File: config.mk
export PLATFORM = asap7
export DESIGN_NAME = rom_stream_reader
export DESIGN_NICKNAME = d
export VERILOG_FILES = /design/src/rtl/rom_stream_reader.sv
export SDC_FILE = /design/constraint.sdc
export NUM_CORES = 1
export LEC_CHECK = 0
export ABC_AREA = 0
export BUFFER_PORTS_ARGS = -buffer_cell BUFx2_ASAP7_75t_R
export CAP_MARGIN = 20
export CORE_MARGIN = 1.2
export CORE_UTILIZATION = 60
export CORNER = TC
export CTS_CLUSTER_SIZE = 10
export DETAILED_ROUTE_END_ITERATION = 12
export PLACE_DENSITY = 0.86
export SYNTH_ARGS = -nofsm -noshare
export SYNTH_HDL_FRONTEND = slang
export SYNTH_SLANG_ARGS = --single-unit
File: constraint.sdc
# times in ps, capacitances in fF
create_clock -name i_clk -period 580 [get_ports i_clk]
set_input_delay 58 -clock i_clk [delete_from_list [all_inputs] [get_ports i_clk]]
set_output_delay 58 -clock i_clk [all_outputs]
set_load 2 [all_outputs]
File: src/rtl/rom_stream_reader.sv
// rom_stream_reader: reads `length` consecutive ROM words starting at `base_addr`
// and streams them out through a 2-entry buffer with valid/ready handshake.
// Latency: start sampled at the end of cycle T -> ROM read in T+1 -> first out_valid in T+3.
// Backpressure: ROM reads are throttled so buffered + in-flight words never exceed 2.
// Ports:
//   i_clk, i_rst                 clock, synchronous active-high reset
//   i_start/i_base_addr/i_length transfer request (sampled in IDLE only)
//   o_busy, o_done               RUN indicator, one-cycle completion pulse
//   o_rom_rd_en/o_rom_addr       ROM read strobe and address
//   i_rom_data                   ROM registered read data (1-cycle latency)
//   o_out_valid/i_out_ready      output handshake
//   o_out_data/o_out_last        streamed word and end-of-transfer marker
module rom_stream_reader #(
  parameter int DATA_WIDTH = 32,
  parameter int ADDR_WIDTH = 2,
  localparam int LEN_WIDTH = ADDR_WIDTH + 1
) (
  input  logic                  i_clk,
  input  logic                  i_rst,
  input  logic                  i_start,
  input  logic [ADDR_WIDTH-1:0] i_base_addr,
  input  logic [LEN_WIDTH-1:0]  i_length,
  output logic                  o_busy,
  output logic                  o_done,
  output logic                  o_rom_rd_en,
  output logic [ADDR_WIDTH-1:0] o_rom_addr,
  input  logic [DATA_WIDTH-1:0] i_rom_data,
  output logic                  o_out_valid,
  input  logic                  i_out_ready,
  output logic [DATA_WIDTH-1:0] o_out_data,
  output logic                  o_out_last
);

  typedef enum logic [1:0] {
    S_IDLE = 2'd0,
    S_RUN  = 2'd1,
    S_DONE = 2'd2
  } state_t;

  localparam logic [LEN_WIDTH-1:0] LEN_ONE = {{(LEN_WIDTH-1){1'b0}}, 1'b1};

  state_t                r_state;
  state_t                w_state_nxt;
  logic [ADDR_WIDTH-1:0] r_base;
  logic [LEN_WIDTH-1:0]  r_len;
  logic [LEN_WIDTH-1:0]  r_issued;
  // A read issued last cycle: its data is on i_rom_data this cycle.
  logic                  r_pending;
  logic                  r_pending_last;

  // 2-entry output buffer, each entry = {last, data}.
  logic [DATA_WIDTH:0]   r_fifo [2];
  logic                  r_rd_ptr;
  logic                  r_wr_ptr;
  logic [1:0]            r_count;

  logic [DATA_WIDTH:0]   w_head;
  logic                  w_pop;
  logic                  w_push;
  logic [2:0]            w_fill;
  logic                  w_rd_en;
  logic                  w_is_last_issue;

  assign w_head      = r_fifo[r_rd_ptr];
  assign o_out_valid = (r_count != 2'd0);
  assign o_out_data  = w_head[DATA_WIDTH-1:0];
  assign o_out_last  = o_out_valid && w_head[DATA_WIDTH];
  assign w_pop       = o_out_valid && i_out_ready;
  assign w_push      = r_pending;

  // Words already committed to the buffer: stored plus the one in flight,
  // minus the one leaving this cycle. A new read is allowed only if its
  // word is guaranteed a free slot when it lands next cycle.
  assign w_fill          = {1'b0, r_count} + {2'b00, r_pending} - {2'b00, w_pop};
  assign w_rd_en         = (r_state == S_RUN) && (r_issued < r_len) && (w_fill < 3'd2);
  assign w_is_last_issue = (r_issued == (r_len - LEN_ONE));

  assign o_rom_rd_en = w_rd_en;
  // Address wraps naturally through the ADDR_WIDTH-bit adder.
  assign o_rom_addr  = r_base + r_issued[ADDR_WIDTH-1:0];

  assign o_busy = (r_state == S_RUN);
  assign o_done = (r_state == S_DONE);

  always_comb begin
    w_state_nxt = r_state;
    case (r_state)
      S_IDLE: begin
        if (i_start) begin
          w_state_nxt = (i_length == '0) ? S_DONE : S_RUN;
        end
      end
      S_RUN: begin
        // Leave only once the consumer has taken the word tagged last.
        if (w_pop && w_head[DATA_WIDTH]) begin
          w_state_nxt = S_DONE;
        end
      end
      S_DONE: begin
        w_state_nxt = S_IDLE;
      end
      default: begin
        w_state_nxt = S_IDLE;
      end
    endcase
  end

  always_ff @(posedge i_clk) begin
    if (i_rst) begin
      r_state        <= S_IDLE;
      r_base         <= '0;
      r_len          <= '0;
      r_issued       <= '0;
      r_pending      <= 1'b0;
      r_pending_last <= 1'b0;
      r_rd_ptr       <= 1'b0;
      r_wr_ptr       <= 1'b0;
      r_count        <= 2'd0;
      for (int i = 0; i < 2; i++) begin
        r_fifo[i] <= '0;
      end
    end else begin
      r_state <= w_state_nxt;

      if ((r_state == S_IDLE) && i_start && (i_length != '0)) begin
        r_base   <= i_base_addr;
        r_len    <= i_length;
        r_issued <= '0;
      end else if (w_rd_en) begin
        r_issued <= r_issued + LEN_ONE;
      end

      r_pending      <= w_rd_en;
      r_pending_last <= w_rd_en && w_is_last_issue;

      if (w_push) begin
        r_fifo[r_wr_ptr] <= {r_pending_last, i_rom_data};
        r_wr_ptr         <= ~r_wr_ptr;
      end
      if (w_pop) begin
        r_rd_ptr <= ~r_rd_ptr;
      end
      r_count <= r_count + {1'b0, w_push} - {1'b0, w_pop};
    end
  end

endmodule

==> results of run 1 <==
## power breakdown
group / internal [mW] / switching [mW] / total (mW)
sequential: 0.175 / 0.00465 / 0.180
combinational: 0.0229 / 0.0207 / 0.0436
clock: 0.0317 / 0.0572 / 0.0890
## layout make-up
class	instances	share of cell area, %
clock buffer	13	1.84
tap	68	3.24
timing repair buffer	83	10.2
clock inverter	3	0.405
sequential	83	39.6
multi-input combinational	233	38.8
inverter	83	5.94
## sequential cells by signal (all words and copies together) (netlist names), named ones only
register / flops
r_fifo: 66
r_state: 2
r_base: 2
r_issued: 3
r_pending_last: 1
r_rd_ptr: 1
r_len: 3
r_pending: 1
r_wr_ptr: 1
r_count: 2
## worst max-delay path, cell delays in order (launching register included)
cell      delay, ps
DFFHQNx2        141
BUFx3            73
NAND2x1          21
OA21x2           24
BUFx2            21
## per-stage QoR
| step | utilization, % | setup slack [ps] | instances | hold slack (ps) | cell area (sq um) |
|---|---|---|---|---|---|
| final | 70.9 | 170 | 566 | 3.88 | 61.1 |
| after global routing | 70.9 | 152 | 566 | 1.40 | 61.1 |
| after CTS | 70.9 | 168 | 566 | 2.18 | 61.1 |
| after detailed placement | 69.3 | 235 | 550 | 64.9 | 59.8 |
| after global placement | 69.1 | 238 | 549 | 63.5 | 59.6 |
| after floorplan | - | 337 | 425 | 52.7 | 53.7 |
## cell usage after synthesis, drive strengths merged, types with 6 or more instances
| master | number |
|---|---|
| DFFHQN | 83 |
| INV | 83 |
| AND3 | 44 |
| AO21 | 41 |
| NAND2 | 39 |
| OA21 | 38 |
| AO22 | 34 |
| BUF | 26 |
| OA211 | 8 |
| AND2 | 6 |
## per-layer routing
metal	track usage [%]	wire length, um	vias up
M7	0	0	-
M6	0	0	0
M5	2.99	45	0
M4	2.43	96	51
M3	17.5	447	238
M2	18.9	361	1921
M1	-	-	1528
## cells by family after synthesis
logic type / synth area share, %
compound gates: 25.5
buf+inv: 10.7
simple gates: 16.6
xor+xnor: 2.09
flops: 45.1
## cells in the final DEF, fill, tap and decap left out
master / n
NOR2x1: 3
BUFx10: 2
AO21x1: 41
BUFx2: 90
AO22x1: 34
AND4x2: 1
BUFx4f: 1
OR4x2: 1
OAI21x1: 1
OA211x2: 8
OR3x1: 4
AND3x1: 42
AND3x4: 1
BUFx3: 3
XNOR2x2: 4
AND2x2: 6
DFFHQNx1: 82
OA21x2: 38
AND3x2: 1
AOI21x1: 4
INVx3: 2
INVx5: 1
INVx1: 83
XOR2x2: 3
NAND2x1: 39
OA31x2: 1
DFFHQNx2: 1
NAND3x1: 1
## how the worst max path moves through the flow
stage | end | slack [ps] | cells past startpoint
after global routing | o_out_data[23] | 152 | 4
after CTS | o_out_data[23] | 168 | 4
final | o_out_data[21] | 170 | 4
after detailed placement | r_fifo[1][23] | 235 | 5
after global placement | r_fifo[1][24] | 238 | 5
after floorplan | o_rom_rd_en | 337 | 5
==> flow_summary.ini, run 1 <==
[clock_network]
clockRootBuffer = BUFx2
numCtsBuffers = 9
cts-htree-levels = 3
max-clock-path-buffers = 2
cts_resized = 0
clk_latency_ps = 64
cts_tree = built
clk_pin_slew_ps = 42
postCtsHoldBufs = 0
cts_setup_buffers = 0
cts.sinks = 83

[worst_setup_path]
worst_ep_required_time_ps = 522
ff2ff_path_depth = 4
path_class = reg2out
reg2reg_from = r_pending
rrSetupSlack_ps = 243
critPathArrivalTime_ps = 352
end_kind = output port
cp_max_fo = 41
worstSetupStartpointType = flip-flop
reg2reg_to = r_fifo[1][31]

[floorplanning]
core_sq_um = 86.3
dieArea_sq_um = 141
fp-row-count = 34
die_h_um = 11.9
die_w_um = 11.9
initial_core_util_pct = 62.2
io_pins = 80

[sta]
slew_violations = 0
max_freq_mhz = 2440
worstMarginPinSlew_ps = 230
fin_skew_ps = 5.59
rsz0062_at_grt = no
post-route-period-util_pct = 70.6
period_minus_slack_ps = 410
slew_headroom_pct = 28.0
finalSetupTns_ps = 0
setup_viol = 0
hold_viol_final = 0

[detailed_routing]
vias = 3738
drt.antenna.violating_nets = 0
wirelength_um = 950
drtIter0Drc = 121
viasPerCell = 6.60
avgRoutedWirePerCell_um = 1.68
first_pass_iters = 4
route.detailed.drc = 0

[min_path]
min_path_type = in2reg
min_from = i_rst
hold_end = r_state[0]
holdPathStages = 2

[synth]
synth_top_area_cell = DFFHQNx1
seq_area_frac_synth_pct = 45.1
synth-seq-cells = 83
synth_area_per_cell_sq_um = 0.126
async_reset_ff_share_pct = 0
syn_area_sq_um = 53.7
synth_area_leaders = DFFHQNx1, AO22x1, OA21x2
synth-main-ff-cell = DFFHQNx1
syn_nets = 466
yosys.area.top_type_share_pct = 45.1
yosys_warnings = 1
yosysUniqueCellTypes = 23
syn_inst = 425

[power_and_ir_drop]
ir_drop_uv = 1980
p_leak_nw = 58.5
power_mw = 0.312
power.density_nw_per_um2 = 5110

[job]
max_cap_viol_count = 0

[status]
run_status = complete, no violations

[final_layout]
regArea_sq_um = 24.2
nNetsFinal = 534
drive_gt1_share_pct = 32.9
area_growth_pct = 13.9
multi_input_area_sq_um = 23.7
fillers = 465
diodes = 0

[placement]
numPortBuffers = 79
dp_hpwl_um = 675
routabilityCongestion = 0.532

[global_route]
grt_pass1_wl_um = 1600
grt_max_degree = 46
grt.overflow.total = 0
grt_usage_pct = 8.58
first_global_vias = 3768
Note: power is estimated with default switching activity, not from simulation.
==> inputs of run 2 (changes only) <==
Settings changed: CORE_UTILIZATION 60 to 56, PLACE_DENSITY 0.86 to 0.82.
Clock period 580 ps to 410 ps, I/O delays scaled along.
==> run 2 against run 1 <==
  * Clock power is 45% higher
  * Power rose by 45%
  * Non-clock buffer count grew 50
  * Utilization fell by 0.26 points
  * Critical path depth did not move
  * Register-to-register slack got worse by 97 ps
  * Sequential share of layout area fell by 2.3 points
  * Critical path type unchanged
  * Routed wire length rose by 6.1%
  * Flip-flop and latch count is the same
==> flow_summary.ini, run 2 (synthesis results as in run 1) <==
[status]
run_status = complete, no violations

[worst_setup_path]
cp_max_fo = 52
worstSetupStartpointType = flip-flop
cp_top_family = flip-flops
crit_chain = BUFx6f, NAND2x1, OA21x2, BUFx2
critPathMaxStageDelay_ps = 99
critPathArrivalTime_ps = 298
crit_path_top_delay_cell = DFFHQNx2
end_kind = output port
worst_ep_required_time_ps = 369
path_class = reg2out
worst-path-buf-inv = 2

[floorplanning]
core_sq_um = 91.9
fp-row-count = 35
dieArea_sq_um = 149
io_pins = 80
die_w_um = 12.2
die_h_um = 12.2
initial_core_util_pct = 58.4

[detailed_routing]
avgRoutedWirePerCell_um = 1.63
first_pass_iters = 4
drtIter0Drc = 119
drt.antenna.violating_nets = 0
viasPerCell = 6.39
wirelength_um = 1010
route.detailed.drc = 0
vias = 3943

[power_and_ir_drop]
power.density_nw_per_um2 = 6970
p_leak_nw = 62.2
ir_drop_uv = 2360

[global_route]
grt_usage_pct = 8.24
grt.overflow.total = 0
first_global_vias = 3659
grt_max_degree = 53
grt_pass1_wl_um = 1630

[final_layout]
drive_gt1_share_pct = 38.9
fillers = 472
top_regs = r_fifo: 66 flops, r_issued: 3 flops, r_len: 3 flops
largest-register = r_fifo
area_growth_pct = 20.9
regArea_sq_um = 24.2
nNetsFinal = 584
layout_common_cells = BUFx2, INVx1, DFFHQNx1
largest_reg_flops = 66
final_common_cell = BUFx2
multi_input_area_sq_um = 23.7
diodes = 0

[sta]
worstMarginPinSlew_ps = 189
max_freq_mhz = 2950
slew_violations = 0
rsz0062_at_grt = no
fin_skew_ps = 6.15
slew_headroom_pct = 40.9
period_minus_slack_ps = 339
post-route-period-util_pct = 82.6
finalSetupTns_ps = 0
setup_viol = 0
whs_ps = 4.85
hold_viol_final = 0

[clock_network]
cts_resized = 0
clk_latency_ps = 65
cts-htree-levels = 3
max-clock-path-buffers = 2
cts.sinks = 83
numCtsBuffers = 9
cts_tree = built
clockRootBuffer = BUFx2
clk_pin_slew_ps = 42

[placement]
numPortBuffers = 79
dp_hpwl_um = 670
routabilityCongestion = 0.539

[job]
max_cap_viol_count = 0

[min_path]
min_path_type = in2reg
==> run 2: changes by cell type in the layout (fill, tap and decap cells not counted) <==
cell | before | now
BUFx2 | 90 | 138
BUFx4f | 1 | 0
BUFx6f | 0 | 2
==> run 2: layout make-up <==
type | count | share of cell area, %
Sequential cell | 83 | 37.3
Multi-Input combinational cell | 233 | 36.5
Timing Repair Buffer | 133 | 15.2
Inverter | 83 | 5.60
Tap cell | 70 | 3.15
Clock buffer | 12 | 1.75
Clock inverter | 3 | 0.382
==> run 2: what timing repair did <==
action,CTS,global route
endpoints found under the hold margin,66,21
hold buffers,33,16
setup buffers,0,0
endpoints found under the setup margin,0,0
==> run 2: routing by layer <==
layer / track usage (%) / wire [um] / up-vias
M1: - / - / 1627
M2: 17.8 / 401 / 2061
M3: 16.2 / 471 / 204
M4: 2.74 / 78 / 51
M5: 3.56 / 57 / 0
M6: 0 / 0 / 0
M7: 0 / 0 / -
==> run 2: final timing paths <==
kind                  startpoint       endpoint  slack [ps]  cells after the start
setup / recovery       flip-flop  o_out_data[2]          71                      4
hold / removal    i_rom_data[31]  r_fifo[0][31]           5                      3
setup reg to reg       r_pending  r_fifo[0][28]         146                      3
hold reg to reg   r_pending_last  r_fifo[0][32]          57                      2
==> run 2: stage by stage <==
step           utilization, %  total power [mW]  cell area (sq um)  worst slack [ps]  instances
2_1_floorplan               -             0.308               53.7               184        425
6_report                 70.6             0.452               64.9              71.3        617
5_1_grt                  70.6             0.465               64.9              53.7        617
3_5_place_dp             65.2             0.327               59.9               150        553
3_3_place_gp             65.1             0.326               59.8               150        552
4_1_cts                  69.3             0.451               63.7              74.2        601
==> run 2: report_power, final <==
part	internal (mW)	total [mW]	switching (mW)	leakage [nW]
combinational	0.0380	0.0698	0.0318	42.3
sequential	0.248	0.254	0.00595	18.3
clock	0.0483	0.129	0.0804	1.58
total	0.334	0.452	0.118	62.2
==> run 2: worst register-to-register path, stage delays in order (launching register included) <==
cell and delay [ps]:
DFFHQNx1 72, INVx1 27, AND3x1 105, AO22x1 48
==> inputs of run 3 (changes only) <==
Settings changed: CORE_UTILIZATION 56 to 50, PLACE_DENSITY 0.82 to 0.77.
Clock period 410 ps to 304 ps, I/O delays scaled along.
==> run 3 against run 2 <==
  * Critical path depth is the same
  * Flip-flop and latch count is the same
  * Clock skew shrank 0.17 ps
  * Routed wire length grew 4.0%
  * Cell count grew 6.6%
  * Count of clock-buffer cells in the layout grew 3
  * Largest power group unchanged
  * Largest cell class unchanged
==> flow_summary.ini, run 3 (synthesis results as in run 1) <==
[sta]
worstMarginPinSlew_ps = 90.8
rsz0062_at_grt = no
fin_ws_ps = 10.8
fin_skew_ps = 5.98
whs_ps = 2.47
slew_headroom_pct = 71.6
setup_viol = 0
finalSetupTns_ps = 0
slew_violations = 0
max_freq_mhz = 3410
hold_viol_final = 0
post-route-period-util_pct = 96.4
period_minus_slack_ps = 293

[global_route]
grt.overflow.total = 0
grt_max_degree = 39
first_global_vias = 4026
grt_pass1_wl_um = 1760
grt_usage_pct = 8.03

[power_and_ir_drop]
power_switching_mw = 0.170
switching_share_pct = 24.0
power_mw = 0.710
p_seq_share_pct = 48.0
ir_drop_uv = 5000
p_leak_nw = 67.8
p_comb_share_pct = 14.7
pwr-share-clk_pct = 37.3
internal-power_mw = 0.540
power.density_nw_per_um2 = 10300

[final_layout]
drive_gt1_share_pct = 42.8
top_regs = r_fifo: 66 flops, r_issued: 3 flops, r_len: 3 flops
finalCoreUtilization_pct = 67.0
nNetsFinal = 620
final_common_cell = BUFx2
layout_common_cells = BUFx2, INVx1, DFFHQNx1
largest-register = r_fifo
diodes = 0
largest_reg_flops = 66
area_growth_pct = 28.8

[worst_setup_path]
worst_ep_required_time_ps = 274
path_class = reg2out
end_kind = output port
rrSetupSlack_ps = 65
crit_chain = BUFx6f, NAND2x1, OA21x2, BUFx2
cp_max_fo = 38
crit_path_top_delay_cell = DFFHQNx2
reg2reg_from = r_issued[1]
ff2ff_path_depth = 6
critPathArrivalTime_ps = 263
reg2reg_to = r_pending_last
worstSetupStartpointType = flip-flop
critPathMaxStageDelay_ps = 78

[clock_network]
cts-htree-levels = 3
clk_latency_ps = 66
numCtsBuffers = 9
cts_tree = built
max-clock-path-buffers = 2
clockRootBuffer = BUFx2
cts.sinks = 83
clk_pin_slew_ps = 43

[detailed_routing]
vias = 4039
dr.max_layer_used = M5
wl_m4_um = 79
wl_m3_um = 506
drt-m2-wl_um = 423
drtIter0Drc = 100
avgRoutedWirePerCell_um = 1.59
viasPerCell = 6.14
drt.antenna.violating_nets = 0
wirelength_um = 1050
route.detailed.drc = 0
first_pass_iters = 2

[placement]
numPortBuffers = 79
place_ws_ps = 66.4
dp_hpwl_um = 697
routabilityCongestion = 0.521

[min_path]
min_from = i_rst
min_path_type = in2reg
holdPathStages = 4
hold_end = r_count[1]

[job]
max_cap_viol_count = 0

[floorplanning]
core_sq_um = 103
dieArea_sq_um = 163
initial_core_util_pct = 52.1
io_pins = 80
die_h_um = 12.8
fp-row-count = 37
die_w_um = 12.8

[status]
run_status = complete, no violations
[run 3: metrics by stage]
step,cell area (sq um),instances
final,69.1,658
after global routing,69.1,658
after CTS,68.7,655
after detailed placement,60.5,563
after global placement,60.5,563
after floorplan,53.7,425
[run 3: layout make-up]
cell class                 count  area [sq um]
clock buffer                  15          2.32
clock inverter                 1         0.321
fill                         557          34.0
inverter                      83          3.63
multi-input combinational    233          23.7
sequential                    83          24.2
tap                           74          2.16
timing repair buffer         169          12.7
[run 3: routing by layer]
layer	up-vias	GRT usage, %
M3	188	16.4
M5	0	2.84
M6	0	0
M4	45	2.18
M1	1700	-
M2	2106	17.7
M7	-	0
[run 3: power groups by stage]
stage,logic (mW),clock network [mW],registers (mW)
after CTS,0.103,0.265,0.341
after global routing,0.110,0.273,0.342
after floorplan,0.0601,0,0.356
after detailed placement,0.0862,0,0.356
final,0.104,0.264,0.341
after global placement,0.0855,0,0.356
[run 3: repair_timing]
action | 4_1_cts | 5_1_grt
endpoints found under the hold margin | 72 | 0
gates resized for setup | 2 | 5
setup buffers | 3 | 3
pin swaps | 0 | 0
endpoints found under the setup margin | 20 | 25
hold buffers | 73 | 0
[run 3: worst max path at each step]
stage                startpoint            end  slack, ps  cells after the start
floorplan           r_issued[0]    r_issued[1]         78                      6
global placement    r_issued[1]    o_rom_rd_en         71                      5
detailed placement  r_issued[1]    o_rom_rd_en         66                      5
CTS                  r_count[1]    o_rom_rd_en         -4                      5
global route         r_count[1]    o_rom_rd_en        0.5                      5
finish                flip-flop  o_out_data[2]         11                      4
[run 3: critical path: cells and delay by family, from the launching register on]
family	cells	cell delay, ps
DFF	1	78
buffers and inverters	2	59
AOI/OAI and AO/OA	1	24
and+or+nand+nor	1	22
